[src/rtl/traffic_ctrl_n_pkg.sv]
// Shared types and constants for the N-way traffic-light controller.
// Optional green extension is enabled by TRAFFIC_GREEN_EXTEND_EN.
package traffic_pkg;

   typedef enum logic [2:0] {
      OFF,
      STARTUP,
      GREEN,
      YELLOW,
      ALLRED,
      ATTN
   } state_e;

   localparam logic [2:0] LAMP_OFF    = 3'b000;
   localparam logic [2:0] LAMP_RED    = 3'b100;
   localparam logic [2:0] LAMP_YELLOW = 3'b010;
   localparam logic [2:0] LAMP_GREEN  = 3'b001;

   localparam int STARTUP_HOLD = 2;

   function automatic int max2(input int a, input int b);
      return (a > b) ? a : b;
   endfunction

endpackage

[src/rtl/traffic_ctrl_n_if.sv]
// Request inputs and lamp outputs of one intersection.
// master drives requests, slave is the controller.
interface traffic_ctrl_n_if
   import traffic_pkg::*;
#(
   parameter int N_LIGHTS = 4
);
   logic                     attention;
   logic                     preset;
   logic [N_LIGHTS-1:0]      preset_adds;
   logic [N_LIGHTS-1:0]      force_reds;
   logic [N_LIGHTS-1:0]      preferentials;
   logic [N_LIGHTS-1:0][0:2] ltfs;
   logic [N_LIGHTS-1:0]      lgreen;

   modport master (
      output attention, preset, preset_adds,
      output force_reds, preferentials,
      input  ltfs, lgreen
   );

   modport slave (
      input  attention, preset, preset_adds,
      input  force_reds, preferentials,
      output ltfs, lgreen
   );
endinterface

[src/rtl/traffic_rr_arbiter.sv]
// Next-green selection: preset, then lowest preferential,
// then round-robin after the last green; forced-red lights never win.
module traffic_rr_arbiter
   import traffic_pkg::*;
#(
   parameter int N_LIGHTS = 4
) (
   input  logic [N_LIGHTS-1:0]         force_reds_i,
   input  logic                        preset_vld_i,
   input  logic [N_LIGHTS-1:0]         preset_oh_i,
   input  logic [N_LIGHTS-1:0]         prefs_i,
   input  logic [$clog2(N_LIGHTS)-1:0] last_i,
   output logic                        gnt_vld_o,
   output logic [$clog2(N_LIGHTS)-1:0] gnt_idx_o,
   output logic                        use_preset_o
);
   localparam int IW = $clog2(N_LIGHTS);

   logic          pre_any, pf_any, rr_any;
   logic [IW-1:0] pre_idx, pf_idx, rr_idx;
   logic          p_ok, f_ok, r_ok;

   always_comb begin
      pre_any = 1'b0;
      pre_idx = '0;
      pf_any  = 1'b0;
      pf_idx  = '0;
      rr_any  = 1'b0;
      rr_idx  = '0;
      // descending scans leave the lowest qualifying index
      for (int i = N_LIGHTS-1; i >= 0; i--) begin
         if (preset_oh_i[i]) begin
            pre_any = 1'b1;
            pre_idx = IW'(i);
         end
         if (prefs_i[i] && !force_reds_i[i]) begin
            pf_any = 1'b1;
            pf_idx = IW'(i);
         end
      end
      for (int k = N_LIGHTS; k >= 1; k--) begin
         if (!force_reds_i[(int'(last_i) + k) % N_LIGHTS]) begin
            rr_any = 1'b1;
            rr_idx = IW'((int'(last_i) + k) % N_LIGHTS);
         end
      end
   end

   assign p_ok = preset_vld_i && pre_any && !force_reds_i[pre_idx];
   assign f_ok = pf_any && !p_ok;
   assign r_ok = rr_any && !p_ok && !pf_any;

   always_comb begin
      gnt_vld_o    = 1'b0;
      gnt_idx_o    = '0;
      use_preset_o = 1'b0;
      unique case (1'b1)
         p_ok: begin
            gnt_vld_o    = 1'b1;
            gnt_idx_o    = pre_idx;
            use_preset_o = 1'b1;
         end
         f_ok: begin
            gnt_vld_o = 1'b1;
            gnt_idx_o = pf_idx;
         end
         r_ok: begin
            gnt_vld_o = 1'b1;
            gnt_idx_o = rr_idx;
         end
         default: ;
      endcase
   end
endmodule

[src/rtl/traffic_ctrl_n.sv]
// N-way traffic-light controller with staggered startup and attention blink.
// TRAFFIC_GREEN_EXTEND_EN: a preferential for the green light extends it once.
module traffic_ctrl_n
   import traffic_pkg::*;
#(
   parameter int N_LIGHTS       = 4,
   parameter int STARTUP_CYCLES = 7,
   parameter int GREEN_CYCLES   = 8,
   parameter int YELLOW_CYCLES  = 2,
   parameter int ALLRED_CYCLES  = 1,
   parameter int BLINK_CYCLES   = 4
) (
   input logic            clk,
   input logic            rst,
   traffic_ctrl_n_if.slave bus
);
   localparam int IW   = $clog2(N_LIGHTS);
   localparam int MAXC = max2(max2(max2(STARTUP_CYCLES, GREEN_CYCLES),
                                   max2(YELLOW_CYCLES, ALLRED_CYCLES)),
                              max2(BLINK_CYCLES, STARTUP_HOLD));
   localparam int CW   = $clog2(MAXC) + 1;

   state_e                   state_q, state_d;
   logic [CW-1:0]            cnt_q, cnt_d;
   logic [IW-1:0]            idx_q, idx_d;
   logic [IW-1:0]            last_q, last_d;
   logic [N_LIGHTS-1:0]      pref_q, pref_d;
   logic                     pre_vld_q, pre_vld_d;
   logic [N_LIGHTS-1:0]      pre_oh_q, pre_oh_d;
   logic                     blink_q, blink_d;
   logic [N_LIGHTS-1:0][0:2] ltfs_q, ltfs_d;
   logic [N_LIGHTS-1:0]      lgreen_q, lgreen_d;

   logic                accept, cnt_one;
   logic [N_LIGHTS-1:0] pref_in, pref_eff, pre_oh_eff;
   logic                pre_vld_eff;
   logic                gnt_vld, use_preset;
   logic [IW-1:0]       gnt_idx;

`ifdef TRAFFIC_GREEN_EXTEND_EN
   logic [1:0]          ext_q, ext_d;
   logic [N_LIGHTS-1:0] gmask;
   assign gmask   = (state_q == GREEN) ? (N_LIGHTS'(1) << idx_q) : '0;
   assign pref_in = bus.preferentials & ~gmask;
`else
   assign pref_in = bus.preferentials;
`endif

   assign accept      = (state_q != OFF) && (state_q != STARTUP);
   assign cnt_one     = (cnt_q == CW'(1));
   assign pref_eff    = accept ? (pref_q | pref_in) : pref_q;
   assign pre_vld_eff = (accept && bus.preset) ? |bus.preset_adds : pre_vld_q;
   assign pre_oh_eff  = (accept && bus.preset) ? bus.preset_adds : pre_oh_q;

   traffic_rr_arbiter #(
      .N_LIGHTS (N_LIGHTS)
   ) u_arb (
      .force_reds_i (bus.force_reds),
      .preset_vld_i (pre_vld_eff),
      .preset_oh_i  (pre_oh_eff),
      .prefs_i      (pref_eff),
      .last_i       (last_q),
      .gnt_vld_o    (gnt_vld),
      .gnt_idx_o    (gnt_idx),
      .use_preset_o (use_preset)
   );

   always_comb begin
      state_d   = state_q;
      cnt_d     = cnt_q;
      idx_d     = idx_q;
      last_d    = last_q;
      pref_d    = pref_eff;
      pre_vld_d = pre_vld_eff;
      pre_oh_d  = pre_oh_eff;
      blink_d   = blink_q;
`ifdef TRAFFIC_GREEN_EXTEND_EN
      ext_d     = ext_q;
`endif
      if (accept && bus.attention && state_q != ATTN) begin
         state_d = ATTN;
         cnt_d   = CW'(BLINK_CYCLES);
         blink_d = 1'b1;
      end else begin
         unique case (state_q)
            OFF: begin
               if (cnt_one) begin
                  state_d = STARTUP;
                  idx_d   = '0;
                  cnt_d   = CW'(STARTUP_CYCLES);
               end else cnt_d = cnt_q - CW'(1);
            end
            STARTUP: begin
               if (!cnt_one) cnt_d = cnt_q - CW'(1);
               else if (idx_q == IW'(N_LIGHTS-1)) begin
                  state_d = ALLRED;
                  cnt_d   = CW'(ALLRED_CYCLES);
                  last_d  = IW'(N_LIGHTS-1);
               end else begin
                  idx_d = idx_q + IW'(1);
                  cnt_d = (idx_d == IW'(N_LIGHTS-1)) ?
                          CW'(1) : CW'(STARTUP_CYCLES);
               end
            end
            ALLRED: begin
               if (cnt_q > CW'(1)) cnt_d = cnt_q - CW'(1);
               else if (gnt_vld) begin
                  state_d         = GREEN;
                  cnt_d           = CW'(GREEN_CYCLES);
                  idx_d           = gnt_idx;
                  last_d          = gnt_idx;
                  pref_d[gnt_idx] = 1'b0;
                  if (use_preset) pre_vld_d = 1'b0;
`ifdef TRAFFIC_GREEN_EXTEND_EN
                  ext_d = 2'b00;
`endif
               end
            end
            GREEN: begin
`ifdef TRAFFIC_GREEN_EXTEND_EN
               if (bus.preferentials[idx_q]) ext_d[0] = 1'b1;
`endif
               if (bus.force_reds[idx_q]) begin
                  state_d = YELLOW;
                  cnt_d   = CW'(YELLOW_CYCLES);
               end else if (cnt_one) begin
`ifdef TRAFFIC_GREEN_EXTEND_EN
                  if ((ext_q[0] || bus.preferentials[idx_q]) && !ext_q[1]) begin
                     cnt_d    = CW'(GREEN_CYCLES);
                     ext_d[1] = 1'b1;
                  end else begin
                     state_d = YELLOW;
                     cnt_d   = CW'(YELLOW_CYCLES);
                  end
`else
                  state_d = YELLOW;
                  cnt_d   = CW'(YELLOW_CYCLES);
`endif
               end else cnt_d = cnt_q - CW'(1);
            end
            YELLOW: begin
               if (cnt_one) begin
                  state_d = ALLRED;
                  cnt_d   = CW'(ALLRED_CYCLES);
               end else cnt_d = cnt_q - CW'(1);
            end
            ATTN: begin
               if (!bus.attention) begin
                  state_d = ALLRED;
                  cnt_d   = CW'(ALLRED_CYCLES);
               end else if (cnt_one) begin
                  blink_d = !blink_q;
                  cnt_d   = CW'(BLINK_CYCLES);
               end else cnt_d = cnt_q - CW'(1);
            end
            default: state_d = OFF;
         endcase
      end
   end

   // lamps decoded from next state so outputs come straight from flops
   always_comb begin
      ltfs_d   = '0;
      lgreen_d = '0;
      unique case (state_d)
         STARTUP: begin
            for (int i = 0; i < N_LIGHTS; i++)
               if (i <= int'(idx_d)) ltfs_d[i] = LAMP_RED;
         end
         ALLRED: begin
            for (int i = 0; i < N_LIGHTS; i++) ltfs_d[i] = LAMP_RED;
         end
         GREEN: begin
            for (int i = 0; i < N_LIGHTS; i++) ltfs_d[i] = LAMP_RED;
            ltfs_d[idx_d]   = LAMP_GREEN;
            lgreen_d[idx_d] = 1'b1;
         end
         YELLOW: begin
            for (int i = 0; i < N_LIGHTS; i++) ltfs_d[i] = LAMP_RED;
            ltfs_d[idx_d] = LAMP_YELLOW;
         end
         ATTN: begin
            for (int i = 0; i < N_LIGHTS; i++)
               ltfs_d[i] = blink_d ? LAMP_YELLOW : LAMP_OFF;
         end
         default: ;
      endcase
   end

   always_ff @(posedge clk) begin
      if (rst) begin
         state_q   <= OFF;
         cnt_q     <= CW'(STARTUP_HOLD);
         idx_q     <= '0;
         last_q    <= '0;
         pref_q    <= '0;
         pre_vld_q <= 1'b0;
         pre_oh_q  <= '0;
         blink_q   <= 1'b0;
         ltfs_q    <= '0;
         lgreen_q  <= '0;
      end else begin
         state_q   <= state_d;
         cnt_q     <= cnt_d;
         idx_q     <= idx_d;
         last_q    <= last_d;
         pref_q    <= pref_d;
         pre_vld_q <= pre_vld_d;
         pre_oh_q  <= pre_oh_d;
         blink_q   <= blink_d;
         ltfs_q    <= ltfs_d;
         lgreen_q  <= lgreen_d;
      end
   end

`ifdef TRAFFIC_GREEN_EXTEND_EN
   always_ff @(posedge clk) begin
      if (rst) ext_q <= 2'b00;
      else     ext_q <= ext_d;
   end
`endif

   assign bus.ltfs   = ltfs_q;
   assign bus.lgreen = lgreen_q;
endmodule
[src/flat_wrapper.sv]
// flat-port wrapper written by rule: the top's interface ports become plain ports
module traffic_ctrl_n_flat import traffic_pkg::*;
#(
   parameter int N_LIGHTS       = 4,
   parameter int STARTUP_CYCLES = 7,
   parameter int GREEN_CYCLES   = 8,
   parameter int YELLOW_CYCLES  = 2,
   parameter int ALLRED_CYCLES  = 1,
   parameter int BLINK_CYCLES   = 4
)
  (clk, rst, bus_attention, bus_preset, bus_preset_adds, bus_force_reds, bus_preferentials, bus_ltfs, bus_lgreen);
  traffic_ctrl_n_if #(.N_LIGHTS(N_LIGHTS)) bus_i ();
  input logic clk;
  input logic rst;
  input wire logic [$bits(bus_i.attention)-1:0] bus_attention;
  input wire logic [$bits(bus_i.preset)-1:0] bus_preset;
  input wire logic [$bits(bus_i.preset_adds)-1:0] bus_preset_adds;
  input wire logic [$bits(bus_i.force_reds)-1:0] bus_force_reds;
  input wire logic [$bits(bus_i.preferentials)-1:0] bus_preferentials;
  output wire logic [$bits(bus_i.ltfs)-1:0] bus_ltfs;
  output wire logic [$bits(bus_i.lgreen)-1:0] bus_lgreen;
  assign bus_i.attention = bus_attention;
  assign bus_i.preset = bus_preset;
  assign bus_i.preset_adds = bus_preset_adds;
  assign bus_i.force_reds = bus_force_reds;
  assign bus_i.preferentials = bus_preferentials;
  assign bus_ltfs = bus_i.ltfs;
  assign bus_lgreen = bus_i.lgreen;
  traffic_ctrl_n #(.N_LIGHTS(N_LIGHTS), .STARTUP_CYCLES(STARTUP_CYCLES), .GREEN_CYCLES(GREEN_CYCLES), .YELLOW_CYCLES(YELLOW_CYCLES), .ALLRED_CYCLES(ALLRED_CYCLES), .BLINK_CYCLES(BLINK_CYCLES)) u_core (.clk(clk), .rst(rst), .bus(bus_i));
endmodule
[config.mk]
export PLATFORM = asap7
export DESIGN_NAME = traffic_ctrl_n_flat
export DESIGN_NICKNAME = d
export VERILOG_FILES = /design/src/rtl/traffic_ctrl_n_pkg.sv /design/src/rtl/traffic_ctrl_n_if.sv /design/src/rtl/traffic_rr_arbiter.sv /design/src/rtl/traffic_ctrl_n.sv /design/src/flat_wrapper.sv
export SDC_FILE = /design/constraint.sdc
export NUM_CORES = 1
export LEC_CHECK = 0
export BUFFER_PORTS_ARGS = -buffer_cell BUFx4_ASAP7_75t_R
export CAP_MARGIN = 40
export CORE_ASPECT_RATIO = 1.5
export CORE_MARGIN = 0.5
export CORE_UTILIZATION = 59
export CORNER = TC
export DETAILED_ROUTE_END_ITERATION = 8
export HOLD_SLACK_MARGIN = 15.0
export PLACE_DENSITY = 0.85
export SLEW_MARGIN = 30
export SYNTH_ARGS = -nofsm -noshare
export SYNTH_HDL_FRONTEND = slang
export SYNTH_SLANG_ARGS = --single-unit
[constraint.sdc]
# times in ps, capacitances in fF
create_clock -name clk -period 420 [get_ports clk]
set_input_delay 63 -clock clk [delete_from_list [all_inputs] [get_ports clk]]
set_output_delay 63 -clock clk [all_outputs]
set_load 5 [all_outputs]
==> metrics.yaml, run 1 <==
die:
  num_rows: 35
  io_pins: 32
  die_area_um2: 79.4
  die_h_um: 10.7
  fp.dieW_um: 7.45
  start_util: 0.611
  coreArea_um2: 60.2
layout:
  layout-drive-gt1-share: 0.357
  area_growth_pct: 14.6
  final_cell_mix: "INVx1 (44), DFFHQNx1 (37), AO21x1 (31), BUFx4 (31), NOR2x1 (20)"
  nNetsFinal: 360
  fin_cells: 415
  finalInstanceArea_um2: 42.1
  final_common_cell: "INVx1"
  diodes: 0
logic_synthesis:
  synth-seq-cells: 37
  netlist_instances: 313
  syn_nets: 329
  yosysWarningCount: 1
  synthFlopType: "DFFHQNx1"
  syn_area_per_cell_um2: 0.117
  synth_area_um2: 36.8
  ys_seq_area_frac: 0.293
  yosysUniqueCellTypes: 41
  synthArstFlopShare: 0
clock_network:
  cts_resized: 0
  clock_path_buffers: 2
  worstSkewPairLatency_ps: 54
  clock_tree.root_cell: "BUFx2"
  cts_tree: "done"
  cts_sinks: 37
  clkTransAtPathRegs_ps: 34
  postCtsSetupBuffers: 0
  hold_buffers: 0
  numCtsBuffers: 5
  htree_levels: 2
placement:
  port_buffers: 31
  dp_hpwl_um: 545
  place_area_um2: 41.3
  finalWeightedCongestion: 0.568
  post-place-cells: 407
critical_path:
  crit_chain: "NAND2x2 > AO21x1 > OA211x2 > OR4x1 > OA211x2 > AO21x2 > OAI22x1 > BUFx3 > AND3x2"
  rr_startpoint: "u_core.state_q[2]$_SDFF_PP0_"
  required_ps: 462
  rr_endpoint: "u_core.bus.lgreen[3]$_SDFF_PP0_"
  worstPathArrival_ps: 447
  crit_slowest_cell: "DFFHQNx1"
  reg2regPathDepth: 9
  critPathMaxFanout: 11
  end_kind: "flop"
  r2r_slack_ps: 15
  endpoint: "u_core.bus.lgreen[3]$_SDFF_PP0_"
  startpoint_type: "flop"
  crit_top_cell: "OA211x2"
  startpoint: "u_core.state_q[2]$_SDFF_PP0_"
  worst-setup-path-type: "reg2reg"
  crit_path_max_incr_delay_ps: 73
pwr:
  power_uw: 339
  vdd_drop_max_uv: 1860
  p_leak_uw: 0.0423
  power.density_nw_per_um2: 8040
global_routing:
  grt_pass1_vias: 2693
  grt_pass1_wl_mm: 1.16
  grt_use_total: 0.114
  grt_max_degree: 14
  overflow: 0
sta:
  grt_setup_unrepaired: "false"
  worst_slew_pin_slew_ps: 94.0
  min_period_ps: 405
  slew_viol_final: 0
  hold_viol: 0
  fmax_mhz: 2470
  min_period_over_period: 0.964
  finalSetupViolCount: 0
  max_slew_margin: 0.706
  finClkSkew_ps: 4.89
  setup_tns_ps: 0
route:
  wl_m2_um: 234
  drcViolationCount: 0
  firstDrtPassIters: 4
  ant_nets: 0
  wl_per_cell_um: 1.67
  avgViaCountPerCell: 6.93
  wl_m3_um: 395
  drt_wl_total_um: 695
  wl_m4_um: 51
  vias: 2877
  drtIter0Drc: 47
outcome:
  status: "complete, no violations"
hold_path:
  hp-class: "in2reg"
job:
  drv_cap: 0
Yosys cell counts (2+ instances only):
cell / instances / share of area
AND4x1: 3 / 0.0083
AO32x1: 5 / 0.016
OR2x2: 7 / 0.017
AND5x1: 2 / 0.0063
OA22x2: 3 / 0.012
OR2x4: 2 / 0.0063
INVx1: 44 / 0.052
AOI211x1: 3 / 0.014
OA211x2: 14 / 0.044
AND3x1: 19 / 0.045
XNOR2x2: 4 / 0.017
OAI22x1: 2 / 0.0079
OR4x1: 5 / 0.014
NAND2x1: 18 / 0.043
DFFHQNx1: 37 / 0.29
AO22x1: 2 / 0.0071
BUFx2: 8 / 0.016
BUFx6f: 3 / 0.012
AO21x1: 31 / 0.074
AO221x1: 5 / 0.020
OAI21x1: 5 / 0.016
AND3x2: 4 / 0.011
OR3x1: 10 / 0.024
AO221x2: 2 / 0.0087
NAND2x2: 2 / 0.0079
AND2x2: 19 / 0.045
NOR2x1: 20 / 0.048
OA21x2: 13 / 0.036
AOI21x1: 8 / 0.025
OA33x2: 2 / 0.0079
per-layer routing:
metal / up-vias / track usage
M3: 175 / 0.276
M6: 0 / 0
M7: - / 0
M1: 1161 / -
M4: 30 / 0.0191
M2: 1509 / 0.218
M5: 2 / 0.0291
state kept, by name (all words and copies together) (netlist names):
signal / cells
u_core.blink_q: 1
u_core.bus.lgreen: 4
u_core.pre_vld_q: 1
u_core.idx_q: 2
u_core.state_q: 3
u_core.bus.ltfs: 12
u_core.cnt_q: 4
u_core.last_q: 2
u_core.pre_oh_q: 4
u_core.pref_q: 4
worst min-delay path by stage:
stage | from | endpoint | cells past startpoint
final | rst | u_core.pre_oh_q[2]$_SDFF_PP0_ | 2
after floorplan | bus_preset_adds[2] | u_core.pre_oh_q[2]$_SDFF_PP0_ | 2
after global routing | rst | u_core.pre_oh_q[2]$_SDFF_PP0_ | 2
after detailed placement | u_core.cnt_q[3]$_SDFFE_PP0P_ | u_core.cnt_q[3]$_SDFFE_PP0P_ | 2
after global placement | u_core.cnt_q[3]$_SDFFE_PP0P_ | u_core.cnt_q[3]$_SDFFE_PP0P_ | 2
after CTS | rst | u_core.pre_oh_q[2]$_SDFF_PP0_ | 2
stage by stage:
| stage | setup WS, ps | hold slack (ps) | util |
|---|---|---|---|
| floorplan | 23.2 | 70.7 | - |
| global placement | 15.9 | 78.1 | 0.685 |
| detailed placement | 12.4 | 79.4 | 0.685 |
| CTS | 17.3 | 30.6 | 0.700 |
| global route | 4.53 | 28.5 | 0.700 |
| finish | 15.2 | 31.1 | 0.700 |
critical path: cells and delay by family, from the launching register on:
kind | cells | cell delay, ps
AOI/OAI and AO/OA | 5 | 183
and+or+nand+nor | 3 | 100
DFF | 1 | 73
buffers and inverters | 1 | 32
report_power, final:
part / total, uW / switching [uW] / internal, uW
sequential: 127 / 11.0 / 116
combinational: 143 / 74.4 / 68.7
clock: 68.8 / 34.5 / 34.2
final cells by class:
class                           instances  area [um2]
Timing Repair Buffer                   37        3.69
Tap cell                               70        2.04
Sequential cell                        37        10.8
Clock buffer                            8       0.846
Multi-Input combinational cell        219        22.8
Inverter                               44        1.92
Fill cell                             349        18.1
cell families after synthesis:
family          after synthesis  synth area share
buf+inv                      57            0.0856
xor+xnor                      4            0.0174
compound gates               99             0.308
simple gates                116             0.295
flops                        37             0.293
(Power assumes the default switching activity.)
==> run 2, diff against run 1 <==
--- a/config.mk
+++ b/config.mk
@@ -7,7 +7,7 @@
 export LEC_CHECK = 0
 export BUFFER_PORTS_ARGS = -buffer_cell BUFx4_ASAP7_75t_R
 export CAP_MARGIN = 40
-export CORE_ASPECT_RATIO = 1.5
+export CORE_ASPECT_RATIO = 0.75
 export CORE_MARGIN = 0.5
 export CORE_UTILIZATION = 59
 export CORNER = TC
==> run 2 against run 1 <==
First-iteration DRC count is 17% higher. Critical endpoint is now u_core.bus.ltfs[5]$_SDFF_PP0_. Design area down 0.10%. Final cell count down 3.9%.
==> metrics.yaml, run 2 (synthesis results as in run 1) <==
outcome:
  status: "complete, no violations"
clock_network:
  clkTransAtPathRegs_ps: 40  # +5 ps
  clock_tree.root_cell: "BUFx2"
  clock_path_buffers: 2  # unchanged
  worstSkewPairLatency_ps: 55  # about the same
  cts_resized: 0  # unchanged
  cts_tree: "done"
  cts_sinks: 37  # unchanged
  numCtsBuffers: 5  # unchanged
  htree_levels: 2  # unchanged
layout:
  fill_cells: 327  # -6.3%
  final_cell_mix: "INVx1 (44), DFFHQNx1 (37), AO21x1 (31), BUFx4 (31), NOR2x1 (20)"
  final_common_cell: "INVx1"
  diodes: 0  # unchanged
  area_growth_pct: 14.4
  layout-drive-gt1-share: 0.361  # +0.00451
  largest_register_ffs: 12  # unchanged
  nNetsFinal: 364  # +1.1%
  fin_cells: 399  # -3.9%
sta:
  grt_setup_unrepaired: "false"
  min_period_over_period: 0.957  # -0.00709
  worst_slew_pin_slew_ps: 95.7  # +1.70 ps
  min_period_ps: 402  # -2.98 ps
  fmax_mhz: 2490  # +0.74%
  setup_tns_ps: 0  # unchanged
  fin_hold_ws_ps: 28.1  # -3.04 ps
  finalSetupViolCount: 0  # unchanged
  hold_viol: 0  # unchanged
  finClkSkew_ps: 5.59  # +0.700 ps
  slew_viol_final: 0  # unchanged
  max_slew_margin: 0.701  # -0.00531
critical_path:
  end_kind: "flop"
  worst-setup-path-type: "reg2reg"
  startpoint: "u_core.state_q[2]$_SDFF_PP0_"
  rr_startpoint: "u_core.state_q[2]$_SDFF_PP0_"
  critPathMaxFanout: 11  # unchanged
  cp_num_buf_inv: 0  # -1
  critPathTopFamily: "compound AO/OA/AOI/OAI gates"
  crit_chain: "NAND2x2 > AO21x1 > OA211x2 > OR4x1 > OA211x2 > AO21x2 > OAI22x1 > OR4x1 > AND4x1"
  startpoint_type: "flop"
  crit_slowest_cell: "DFFHQNx1"
  crit_path_max_incr_delay_ps: 74  # about the same
  required_ps: 462  # about the same
  worstPathArrival_ps: 443  # -4 ps
global_routing:
  grt_max_degree: 14  # unchanged
  grt_pass1_vias: 2611  # -3.0%
  grt_pass1_wl_mm: 1.18  # +1.3%
  grt_use_total: 0.118  # +0.00474
  overflow: 0  # unchanged
route:
  drcViolationCount: 0  # unchanged
  drt_wl_total_um: 728  # +4.7%
  ant_nets: 0  # unchanged
  firstDrtPassIters: 4  # unchanged
  avgViaCountPerCell: 7.43  # +7.1%
  drtIter0Drc: 55  # +17%
  wl_per_cell_um: 1.82  # +8.9%
  vias: 2963  # +3.0%
pwr:
  power.density_nw_per_um2: 8360  # +4.0%
  p_leak_uw: 0.0432  # +2.2%
  vdd_drop_max_uv: 3340  # +79%
placement:
  dp_hpwl_um: 547  # +0.46%
  finalWeightedCongestion: 0.577  # +1.6%
  port_buffers: 31  # unchanged
  post-place-cells: 389  # -4.4%
die:
  num_rows: 25  # -29%
  io_pins: 32  # unchanged
  die_area_um2: 79.3  # -0.20%
  start_util: 0.600  # -0.0102
  fp.dieW_um: 10.1  # +36%
  die_h_um: 7.84  # -27%
  coreArea_um2: 61.2  # +1.7%
job:
  drv_cap: 0  # unchanged
hold_path:
  hp-start: "rst"
  hp-class: "in2reg"
[run 2: changes by cell type in the layout (fill, tap and decap cells not counted)]
cell	before	now
BUFx10	2	0
BUFx2	6	5
BUFx24	0	1
BUFx3	6	9
INVx3	0	1
INVx5	0	1
OAI22x1	2	3
[run 2: final cells by class]
| type | count | area (um2) | area share |
|---|---|---|---|
| multi-input cells | 220 | 23.0 | 0.546 |
| flip-flops and latches | 37 | 10.8 | 0.256 |
| repair buffers | 40 | 3.95 | 0.0939 |
| inverters | 44 | 1.92 | 0.0457 |
| well taps | 50 | 1.46 | 0.0347 |
| clock buffers | 6 | 0.802 | 0.0191 |
| clock inverters | 2 | 0.175 | 0.00416 |
[run 2: repair_timing]
item / in CTS / in global routing
hold endpoints to repair: 0 / 0
hold buffers: 0 / 0
setup buffers: 0 / 1
setup endpoints to repair: 0 / 5
[run 2: through the flow]
step / total power (uW) / area [um2] / utilization / worst slack (ps)
2_1_floorplan: 258 / 36.8 / - / 23.2
3_3_place_gp: 274 / 40.9 / 0.667 / 12.6
3_5_place_dp: 276 / 40.9 / 0.667 / 11.1
4_1_cts: 350 / 41.8 / 0.683 / 13.6
5_1_grt: 361 / 42.1 / 0.687 / 5.10
6_report: 352 / 42.1 / 0.687 / 18.2
[run 2: report_power, final]
group	internal, uW	switching [uW]
Combinational	71.5	74.7
Clock	38.2	39.1
Sequential	116	12.6
[run 2: per-layer routing]
metal | wire, um | track usage
M2 | 276 | 0.312
M3 | 324 | 0.211
M4 | 116 | 0.0329
M5 | 10 | 0.0180
M6 | 0 | 0
M7 | 0 | 0
[run 2: worst paths after layout]
check / end / slack [ps] / cells past startpoint
max reg2reg: u_core.bus.ltfs[5]$_SDFF_PP0_ / 18 / 9
min: u_core.pre_oh_q[2]$_SDFF_PP0_ / 28 / 2
max: u_core.bus.ltfs[5]$_SDFF_PP0_ / 18 / 9
min reg2reg: u_core.cnt_q[3]$_SDFFE_PP0P_ / 80 / 2
